<file path="src/rtl/alu_pkg.sv">
// Shared definitions for the nibble-serial adder sequencer.
package alu_pkg;

  localparam int NIBBLE_W = 4;

  typedef enum logic [1:0] {
    IDLE = 2'd0,
    RUN  = 2'd1,
    DONE = 2'd2
  } seq_state_t;

endpackage

</file>
<file path="src/rtl/alu_adder_half.sv">
// 4-bit combinational adder slice; outputs are forced to zero when not enabled.
module alu_adder_half
  import alu_pkg::*;
(
  input  logic                en,
  input  logic [NIBBLE_W-1:0] a,
  input  logic [NIBBLE_W-1:0] b,
  input  logic                cin,
  output logic [NIBBLE_W-1:0] sum,
  output logic                cout
);

  logic [NIBBLE_W:0] total;

  // Full-width nibble add including carry; gated by enable.
  always_comb begin
    total = {1'b0, a} + {1'b0, b} + {{NIBBLE_W{1'b0}}, cin};
    if (!en) begin
      total = '0;
    end
  end

  assign sum  = total[NIBBLE_W-1:0];
  assign cout = total[NIBBLE_W];

endmodule

</file>
<file path="src/rtl/alu_adder_sequencer.sv">
// WIDTH-bit add/subtract built from one 4-bit slice, one nibble per cycle, LSB first.
//
// state | meaning
// ------+--------------------------------------------------------------
// IDLE  | waiting for start; last result held
// RUN   | one nibble added per cycle, carry chained through carry_q
// DONE  | result valid, done pulsed; a start here is accepted directly
module alu_adder_sequencer
  import alu_pkg::*;
#(
  parameter int WIDTH = 16
) (
  input  logic             clk,
  input  logic             reset,
  input  logic             start,
  input  logic             sub,
  input  logic [WIDTH-1:0] a,
  input  logic [WIDTH-1:0] b,
  input  logic             carry_in,
  output logic             busy,
  output logic             done,
  output logic [WIDTH-1:0] result,
  output logic             carry_out,
  output logic             overflow,
  output logic             zero
);

  localparam int NIBBLES = WIDTH / NIBBLE_W;
  localparam int IDX_W   = (NIBBLES > 1) ? $clog2(NIBBLES) : 1;
  localparam logic [IDX_W-1:0] LAST_IDX = IDX_W'(NIBBLES - 1);

  if (((WIDTH % NIBBLE_W) != 0) || (WIDTH < 8)) begin : g_bad_width
    $error("alu_adder_sequencer: WIDTH must be a multiple of 4 and at least 8");
  end

  seq_state_t state_q, state_d;
  logic [IDX_W-1:0] idx_q, idx_d;
  logic [NIBBLES-1:0][NIBBLE_W-1:0] a_q, a_d;
  logic [NIBBLES-1:0][NIBBLE_W-1:0] beff_q, beff_d;
  logic [NIBBLES-1:0][NIBBLE_W-1:0] result_q, result_d;
  logic carry_q, carry_d;

  logic                nib_en;
  logic [NIBBLE_W-1:0] nib_sum;
  logic                nib_cout;

  alu_adder_half u_half (
    .en   (nib_en),
    .a    (a_q[idx_q]),
    .b    (beff_q[idx_q]),
    .cin  (carry_q),
    .sum  (nib_sum),
    .cout (nib_cout)
  );

  // Next-state: accept operands in IDLE/DONE, step one nibble per cycle in RUN.
  always_comb begin
    state_d  = state_q;
    idx_d    = idx_q;
    a_d      = a_q;
    beff_d   = beff_q;
    result_d = result_q;
    carry_d  = carry_q;
    nib_en   = 1'b0;
    case (state_q)
      RUN: begin
        nib_en          = 1'b1;
        result_d[idx_q] = nib_sum;
        carry_d         = nib_cout;
        idx_d           = idx_q + IDX_W'(1);
        if (idx_q == LAST_IDX) begin
          idx_d   = '0;
          state_d = DONE;
        end
      end
      IDLE, DONE: begin
        if (start) begin
          a_d      = a;
          beff_d   = sub ? ~b : b;
          carry_d  = carry_in;
          result_d = '0;
          idx_d    = '0;
          state_d  = RUN;
        end else begin
          state_d = IDLE;
        end
      end
      default: state_d = IDLE;
    endcase
  end

  // State and datapath registers with synchronous reset.
  always_ff @(posedge clk) begin
    if (reset) begin
      state_q  <= IDLE;
      idx_q    <= '0;
      a_q      <= '0;
      beff_q   <= '0;
      result_q <= '0;
      carry_q  <= 1'b0;
    end else begin
      state_q  <= state_d;
      idx_q    <= idx_d;
      a_q      <= a_d;
      beff_q   <= beff_d;
      result_q <= result_d;
      carry_q  <= carry_d;
    end
  end

  assign busy      = (state_q == RUN);
  assign done      = (state_q == DONE);
  assign result    = result_q;
  assign carry_out = carry_q;
  // Flags are decoded from held registers; overflow is suppressed while nibbles are in flight.
  assign overflow  = (state_q != RUN)
                   && (a_q[NIBBLES-1][NIBBLE_W-1] == beff_q[NIBBLES-1][NIBBLE_W-1])
                   && (result_q[NIBBLES-1][NIBBLE_W-1] != a_q[NIBBLES-1][NIBBLE_W-1]);
  assign zero      = (result_q == '0);

endmodule

</file>
<file path="config.mk">
export PLATFORM = asap7
export DESIGN_NAME = alu_adder_sequencer
export DESIGN_NICKNAME = d
export VERILOG_FILES = /design/src/rtl/alu_pkg.sv /design/src/rtl/alu_adder_half.sv /design/src/rtl/alu_adder_sequencer.sv
export SDC_FILE = /design/constraint.sdc
export NUM_CORES = 1
export LEC_CHECK = 0
export BUFFER_PORTS_ARGS = -buffer_cell BUFx2_ASAP7_75t_R
export CORE_ASPECT_RATIO = 0.9
export CORE_UTILIZATION = 57
export CORNER = BC
export CTS_CLUSTER_SIZE = 12
export DETAILED_ROUTE_END_ITERATION = 12
export PLACE_DENSITY = 0.82
export SLEW_MARGIN = 40
export SYNTH_ARGS = -nofsm -noshare
export SYNTH_HDL_FRONTEND = slang
export SYNTH_SLANG_ARGS = --single-unit
export TNS_END_PERCENT = 1
</file>
<file path="constraint.sdc">
# times in ps, capacitances in fF
create_clock -name clk -period 307 [get_ports clk]
set_input_delay 15.35 -clock clk [delete_from_list [all_inputs] [get_ports clk]]
set_output_delay 15.35 -clock clk [all_outputs]
set_load 1 [all_outputs]
</file>
==> results.md, run 1 <==
- Status: finished, final reports clean
- Top FF cell, synth: DFFHQNx1
- CP arrival: 320 ps
- Slew @ Worst Pin: 83.75 ps
- Instance count on the critical path: 10
- Asr flop ratio synth: 0%
- Remaining DRCs: 0
- Iteration-0 DRC Markers: 106
- Logic pwr share: 28.6%
- Layout cell share with drive strength beyond 1: 48.25%
- Buffers on Ports: 57
- PwrDens: 11750 nW/µm²
- Vias in the first global route: 2932
- RSZ-0062 raised after global routing: no
- Int Pwr: 0.4020 mW
- Startpoint class of the critical path: flop
- # diodes: 0
- Post-CTS Setup Bufs: 0
- Crit Path Max Fanout: 14
- DRT Pass-1 Iters: 4
- Slew Limit Headroom: 73.83%
- Clock Tree Buf Depth: 2
- Setup_tns: 0 ps
- Worst Setup EP: result[14]
- Overall Power: 0.5751 mW
- First-pass GRT wire length: 1283 µm
- Max_cap viols: 0
- Initial core utilization: 58.32%
- Hold_sp: a[7]
- Peak VDD IR: 0.002903 V
- Die W: 11.17 µm
- WP buf/inv: 2
- Critical path type: reg2reg
- Worst setup EP type: flop
- Max Freq: 3499 MHz
- CP peak stage delay: 74 ps
- Unique masters post-synth: 33
- Root Buffer: BUFx2
- Synthesized flop and latch total: 53
- CTS sink count: 53
- R2R setup slack: 21 ps
- GRT Util Overall: 8.584%
- # IOs: 58
- Vias per inst: 6.904
- Clock share of power: 20.1%
- Reg2reg end: result[14]
- DP HPWL: 590.3 µm
- Sequential share of the synthesized area: 35.85%
- Layout net count: 438
- Yosys warning count: 1
- Wire length per cell: 1.702 µm
- Number of fill cells: 408
- CTS tree: built
- Core Region: 73.92 µm²
- Final antenna-violating net count: 0
- Area Overhead vs Synth: 13.49%
- Clk pin slew, worst setup/hold paths: 35 ps
- Final setup violation count: 0
- Static Leak: 32.66 nW
- Clk Latency, worst-skew pair: 43 ps
- DR vias: 3176
- Worst setup startpoint: idx_q[1]
- Largest cells by area after synthesis: DFFHQNx1, OA211x2, NAND2x1
- Sw power: 0.1732 mW
- TritonCTS Buffers: 5
- Final setup skew: 4.831 ps
- CP cell instances: BUFx3, NAND2x1, OA211x2, OR2x2, INVx1, FAx1, OR3x1, AND3x1, NOR3x1, AO32x1
- CP top delay family: simple AND/OR/NAND/NOR gates
- Worst path slowest cell: DFFHQNx1
- Syn Area/Cell: 0.1279 µm²
- Synth top area share: 35.85%
- Site row count: 30
- R2R depth: 10
- DRT Wirelength: 783 µm
- Htree depth: 2
- Total grt overflow: 0
- HP Class: in2reg
- Endpoints failing hold: 0
- Largest net degree at the start of global routing: 32
- Seq pwr share: 51.4%
- Routability-driven placement congestion ratio: 0.5467
- Fin crit period: 285.8 ps
- Max-slew violation count: 0
- DIE AREA: 114.5 µm²
- Period utilization: 93.11%
- Post-synthesis instance total: 337
- R2R Path Start: idx_q[1]
- Cell Area, Synth: 43.11 µm²
- Synth area leader: DFFHQNx1
- Worst EP required: 341 ps
- Most frequent cells in the layout: BUFx2, DFFHQNx1, OA211x2, NAND2x1, INVx1
- Switching Share: 30.11%
- Most common cell after layout, fill and taps aside: BUFx2
- Die H: 10.25 µm
- PostCTS Resize Cnt: 0
- Syn nets: 376
flip-flops by register name, summed over array words and instances (netlist names):
register   cells
a_q           16
beff_q        16
carry_out      1
idx_q          2
result        16
state_q        2
power groups by stage:
| stage | Sequential (mW) | Combinational (mW) | Clock (mW) |
|---|---|---|---|
| after floorplan | 0.303 | 0.137 | 0 |
| after global placement | 0.305 | 0.159 | 0 |
| after detailed placement | 0.305 | 0.161 | 0 |
| after CTS | 0.295 | 0.164 | 0.116 |
| after global routing | 0.297 | 0.171 | 0.122 |
| final | 0.295 | 0.164 | 0.115 |
metrics by stage:
stage | utilization, % | cell area, µm² | setup WS (ps) | instances | hold WS [ps]
after floorplan | - | 43.11 | 12.30 | 337 | 23.20
after global placement | 64.22 | 47.47 | 28.00 | 440 | 37.77
after detailed placement | 64.22 | 47.47 | 23.92 | 440 | 37.90
after CTS | 66.19 | 48.93 | 21.82 | 460 | 1.621
after global routing | 66.19 | 48.93 | 12.33 | 460 | 0.7567
final | 66.19 | 48.93 | 21.17 | 460 | 2.074
worst min-delay path by stage:
stage	to	slack [ps]	cells after the start
final	a_q[7]	2	3
after global routing	carry_out	0.8	3
after CTS	carry_out	2	3
after detailed placement	a_q[7]	38	2
after global placement	a_q[7]	38	2
after floorplan	idx_q[1]	23	2
cells by family after synthesis:
group / count (synthesis) / synth area share, %
and+or+nand+nor: 121 / 25.26
AOI/OAI and AO/OA: 78 / 21.10
adders and majority gates: 5 / 1.860
DFF: 53 / 35.85
buffers and inverters: 62 / 9.232
xor gates and xnor gates: 18 / 6.696
routing by layer:
metal | global-route usage [%] | up-vias | wire length (µm)
M1 | - | 1262 | -
M2 | 20.09 | 1665 | 301
M3 | 16.34 | 209 | 358
M4 | 2.295 | 40 | 82
M5 | 3.146 | 0 | 41
M6 | 0 | 0 | 0
M7 | 0 | - | 0
layout make-up:
class,instances,area (µm²),area share (%)
well taps,60,1.750,3.576
inverters,41,1.823,3.725
flip-flops and latches,53,15.45,31.59
clock buffers,8,0.5832,1.192
multi-input cells,222,23.68,48.39
repair buffers,76,5.642,11.53
cell usage after synthesis (9+ instances only):
| cell | n |
|---|---|
| AND2x2 | 14 |
| AND3x1 | 16 |
| BUFx2 | 16 |
| DFFHQNx1 | 53 |
| INVx1 | 39 |
| NAND2x1 | 44 |
| NOR2x1 | 9 |
| OA211x2 | 45 |
| OA21x2 | 9 |
| OR2x2 | 13 |
| OR3x1 | 13 |
| XOR2x2 | 11 |
tightest hold or removal path, stage by stage:
cell and delay [ps]:
BUFx2 10, BUFx2 12, OA211x2 21
timing repair:
item / CTS / global route
endpoints found under the setup margin: 0 / 0
hold endpoints to repair: 18 / 0
hold buffers: 12 / 0
Note: power is estimated with default switching activity, not from simulation.
==> inputs of run 2 (changes only) <==
--- a/config.mk
+++ b/config.mk
@@ -7,11 +7,11 @@
 export LEC_CHECK = 0
 export BUFFER_PORTS_ARGS = -buffer_cell BUFx2_ASAP7_75t_R
 export CORE_ASPECT_RATIO = 0.9
-export CORE_UTILIZATION = 57
+export CORE_UTILIZATION = 50
 export CORNER = BC
 export CTS_CLUSTER_SIZE = 12
 export DETAILED_ROUTE_END_ITERATION = 12
-export PLACE_DENSITY = 0.82
+export PLACE_DENSITY = 0.74
 export SLEW_MARGIN = 40
 export SYNTH_ARGS = -nofsm -noshare
 export SYNTH_HDL_FRONTEND = slang
==> results.md, run 2 (synthesis results as in run 1) <==
- Buffers on Ports: 57
- Largest net degree at the start of global routing: 34
- Endpoints failing hold: 0
- TritonCTS Buffers: 5
- Routability-driven placement congestion ratio: 0.5645
- Setup_tns: 0 ps
- Crit Path Max Fanout: 14
- Vias per inst: 6.665
- Post-CTS Setup Bufs: 0
- Worst EP required: 341 ps
- PostCTS Resize Cnt: 0
- Final setup violation count: 0
- Setup ws final: 21.28 ps
- Startpoint class of the critical path: flop
- CP top delay family: simple AND/OR/NAND/NOR gates
- Placed insts: 443
- Overall Power: 0.6632 mW
- HP Class: in2reg
- Initial core utilization: 51.34%
- Final antenna-violating net count: 0
- Clock share of power: 30.2%
- Area Overhead vs Synth: 16.27%
- Most frequent cells in the layout: BUFx2, DFFHQNx1, OA211x2, NAND2x1, INVx1
- Clk Latency, worst-skew pair: 44 ps
- DRT Wirelength: 832 µm
- Total grt overflow: 0
- DP HPWL: 614.4 µm
- CP arrival: 320 ps
- Layout net count: 443
- Clock Tree Buf Depth: 2
- CTS tree: built
- CP cell instances: BUFx3, NAND2x1, OA211x2, OR2x2, INVx1, FAx1, OR3x1, AND3x1, NOR3x1, AO32x1
- GRT Util Overall: 8.044%
- Core Region: 83.98 µm²
- Layout cell share with drive strength beyond 1: 48.89%
- DRT Pass-1 Iters: 4
- Worst setup EP type: flop
- Non-Filler Instances: 469
- RSZ-0062 raised after global routing: no
- Int Pwr: 0.4821 mW
- Critical path type: reg2reg
- Site row count: 32
- Wire length per cell: 1.774 µm
- Fin crit period: 285.7 ps
- R2R setup slack: 21 ps
- Final Util: 59.69%
- Max-slew violation count: 0
- Die W: 11.79 µm
- Final setup skew: 5.174 ps
- Status: finished, final reports clean
- Slew @ Worst Pin: 104.8 ps
- # diodes: 0
- Remaining DRCs: 0
- Vias in the first global route: 2897
- Peak VDD IR: 0.005939 V
- Number of fill cells: 453
- CTS sink count: 53
- DP Worst Slack: 25.77 ps
- Max_cap viols: 0
- Iteration-0 DRC Markers: 101
- Static Leak: 33.60 nW
- Most common cell after layout, fill and taps aside: BUFx2
- Seq pwr share: 44.5%
- Sw power: 0.1810 mW
- Logic pwr share: 25.2%
- Clk pin slew, worst setup/hold paths: 38 ps
- Root Buffer: BUFx2
- Die H: 10.81 µm
- Slew Limit Headroom: 67.24%
- Worst path slowest cell: DFFHQNx1
- Switching Share: 27.30%
- DR vias: 3126
- PwrDens: 13230 nW/µm²
- First-pass GRT wire length: 1318 µm
- Max Freq: 3500 MHz
- WP buf/inv: 2
- Period utilization: 93.07%
- Htree depth: 2
- # IOs: 58
- DIE AREA: 127.4 µm²
- CP peak stage delay: 68 ps
## run 2: what timing repair did
item / in CTS / in global routing
hold buffers: 12 / 6
setup endpoints to repair: 0 / 0
endpoints found under the hold margin: 18 / 6
## run 2: metal layers
layer	GRT usage, %	wire length, µm	up-vias
M3	16.36	403	167
M4	2.324	70	35
M7	0	0	-
M5	2.221	34	0
M2	18.22	323	1652
M6	0	0	0
M1	-	-	1272
## run 2: worst paths after layout
path              depth (start not counted)    endpoint      start
setup reg to reg                         10  result[14]   idx_q[1]
setup / recovery                         10  result[14]   idx_q[1]
hold / removal                            3      a_q[2]       a[2]
hold reg to reg                           2   result[6]  result[6]
## run 2: final cells by class
type / count / area [µm²] / area share (%)
Clock buffer: 8 / 1.312 / 2.618
Inverter: 41 / 1.823 / 3.636
Multi-Input combinational cell: 222 / 23.68 / 47.24
Sequential cell: 53 / 15.45 / 30.83
Tap cell: 64 / 1.866 / 3.723
Timing Repair Buffer: 81 / 5.992 / 11.95
## run 2: power groups by stage
stage,clock network (mW),registers (mW),logic [mW]
after floorplan,0,0.303,0.137
final,0.201,0.295,0.167
after detailed placement,0,0.305,0.162
after global placement,0,0.305,0.161
after global routing,0.208,0.297,0.175
after CTS,0.202,0.295,0.166
## run 2: worst reg2reg max path: cells and delay by family (launching register included)
family,cells,stage delay (ps)
simple gates,5,91
flops,1,68
buf+inv,2,43
fa+ha+maj,1,27
compound gates,2,47
## run 2: per-stage QoR
stage                     hold slack, ps  instance area, µm²
after floorplan                    23.20               43.11
after global placement             37.92               47.50
after detailed placement           37.92               47.50
after CTS                         0.1946               49.69
after global routing              0.5795               50.13
final                              2.223               50.13
==> inputs of run 3 (changes only) <==
--- a/config.mk
+++ b/config.mk
@@ -7,11 +7,10 @@
 export LEC_CHECK = 0
 export BUFFER_PORTS_ARGS = -buffer_cell BUFx2_ASAP7_75t_R
 export CORE_ASPECT_RATIO = 0.9
-export CORE_UTILIZATION = 50
+export CORE_UTILIZATION = 35
 export CORNER = BC
 export CTS_CLUSTER_SIZE = 12
 export DETAILED_ROUTE_END_ITERATION = 12
-export PLACE_DENSITY = 0.74
 export SLEW_MARGIN = 40
 export SYNTH_ARGS = -nofsm -noshare
 export SYNTH_HDL_FRONTEND = slang
==> results.md, run 3 (synthesis results as in run 1) <==
- Die W: 13.70 µm
- PwrDens: 13010 nW/µm²
- GRT Util Overall: 6.241%
- Core Region: 119.7 µm²
- Worst path slowest cell: DFFHQNx1
- Clock Tree Buf Depth: 2
- M4 wire length: 56 µm
- Endpoints failing hold: 0
- CTS sink count: 53
- RSZ-0062 raised after global routing: no
- Number of fill cells: 652
- CTS tree: built
- HP Class: in2reg
- Worst setup EP type: flop
- DRT Wirelength: 863 µm
- Layout cell share with drive strength beyond 1: 49.39%
- # diodes: 0
- TritonCTS Buffers: 5
- Iteration-0 DRC Markers: 75
- CP top delay family: simple AND/OR/NAND/NOR gates
- DP HPWL: 647.7 µm
- M3 WL: 383 µm
- Setup_tns: 0 ps
- Remaining DRCs: 0
- Overall Power: 0.6615 mW
- Largest net degree at the start of global routing: 38
- DR vias: 3091
- CP peak stage delay: 67 ps
- Htree depth: 2
- Critical path type: reg2reg
- Site row count: 38
- Layout net count: 447
- Wire length on M2: 384 µm
- Switching Share: 27.92%
- Worst EP required: 344 ps
- Crit Path Max Fanout: 12
- WP buf/inv: 2
- Wire length per cell: 1.779 µm
- Logic pwr share: 25.4%
- Sw power: 0.1847 mW
- CP arrival: 314 ps
- Max_cap viols: 0
- Max-slew violation count: 0
- Most common cell after layout, fill and taps aside: BUFx2
- First-pass GRT wire length: 1391 µm
- Final setup skew: 3.724 ps
- Slew @ Worst Pin: 94.59 ps
- Slew Limit Headroom: 70.44%
- # IOs: 58
- Final antenna-violating net count: 0
- Vias per inst: 6.373
- Footprint of the multi-input gates: 23.68 µm²
- Seq pwr share: 44.6%
- Buffers on Ports: 57
- Initial core utilization: 36.03%
- CP cell instances: BUFx3, NAND2x1, OA211x2, OR2x2, INVx1, FAx1, OR3x1, AND3x1, NOR3x1, AO32x1
- DRT Pass-1 Iters: 4
- DIE AREA: 171.6 µm²
- Vias in the first global route: 2846
- Clock share of power: 30.0%
- Clk Latency, worst-skew pair: 46 ps
- Routability-driven placement congestion ratio: 0.5333
- Die H: 12.53 µm
- Status: finished, final reports clean
- PostCTS Resize Cnt: 0
- Fin crit period: 276.5 ps
- Area Overhead vs Synth: 17.92%
- Root Buffer: BUFx4
- Peak VDD IR: 0.002882 V
- Most frequent cells in the layout: BUFx2, DFFHQNx1, OA211x2, NAND2x1, INVx1
- Static Leak: 33.96 nW
- Total grt overflow: 0
- Clk pin slew, worst setup/hold paths: 23 ps
- Sequential standard cell area: 15.45 µm²
- Max Freq: 3617 MHz
- Period utilization: 90.06%
- Final setup violation count: 0
- Int Pwr: 0.4768 mW
- Startpoint class of the critical path: flop
run 3: changes by cell type in the layout (fill, tap and decap cells not counted), sizes merged:
cell	before	now
INV	41	42
BUF	89	92
run 3: power groups by stage:
stage	Sequential [mW]	Clock, mW	Combinational [mW]
5_1_grt	0.296	0.209	0.176
3_5_place_dp	0.305	0	0.163
4_1_cts	0.295	0.201	0.167
6_report	0.295	0.198	0.168
3_3_place_gp	0.305	0	0.162
2_1_floorplan	0.303	0	0.137
run 3: repair_timing:
item | 4_1_cts | 5_1_grt
endpoints found under the hold margin | 18 | 7
hold buffers | 13 | 7
setup buffers | 0 | 0
run 3: area by class of cell:
type                            count  area share (%)
Multi-Input combinational cell    222           46.57
Sequential cell                    53           30.40
Timing Repair Buffer               85           12.53
Tap cell                           76           4.359
Inverter                           41           3.585
Clock buffer                        7           2.323
Clock inverter                      1          0.2294
run 3: layer usage:
metal	share of wire, %	track usage (%)	vias to the layer above
M1	-	-	1280
M2	44	15.02	1646
M7	0	0	-
M5	4.4	1.875	0
M6	0	0	0
M3	44	11.74	132
M4	6.5	1.840	33
run 3: path summary, 6_finish.rpt:
check,endpoint,slack (ps),cells after the start,start
setup / recovery,result[10],31,10,idx_q[1]
hold / removal,a_q[2],2,3,a[2]
hold reg to reg,result[6],50,2,result[6]
setup reg to reg,result[10],31,10,idx_q[1]
run 3: worst register-to-register path: stages, from the launching register on:
cell,delay [ps]
DFFHQNx1,67
BUFx3,31
NAND2x1,10
OA211x2,27
OR2x2,18
INVx1,9
FAx1,23
OR3x1,31
AND3x1,19
NOR3x1,14
AO32x1,20
run 3: per-stage QoR:
| step | instances | util (%) | setup WS [ps] | hold slack [ps] | instance area, µm² |
|---|---|---|---|---|---|
| detailed placement | 457 | 40.18 | 29.94 | 38.13 | 48.08 |
| global route | 485 | 42.48 | 24.85 | 0.1536 | 50.84 |
| global placement | 457 | 40.18 | 32.48 | 37.90 | 48.08 |
| floorplan | 337 | - | 12.30 | 23.20 | 43.11 |
| CTS | 478 | 42.06 | 32.56 | 0.08472 | 50.33 |
| finish | 485 | 42.48 | 30.52 | 1.518 | 50.84 |
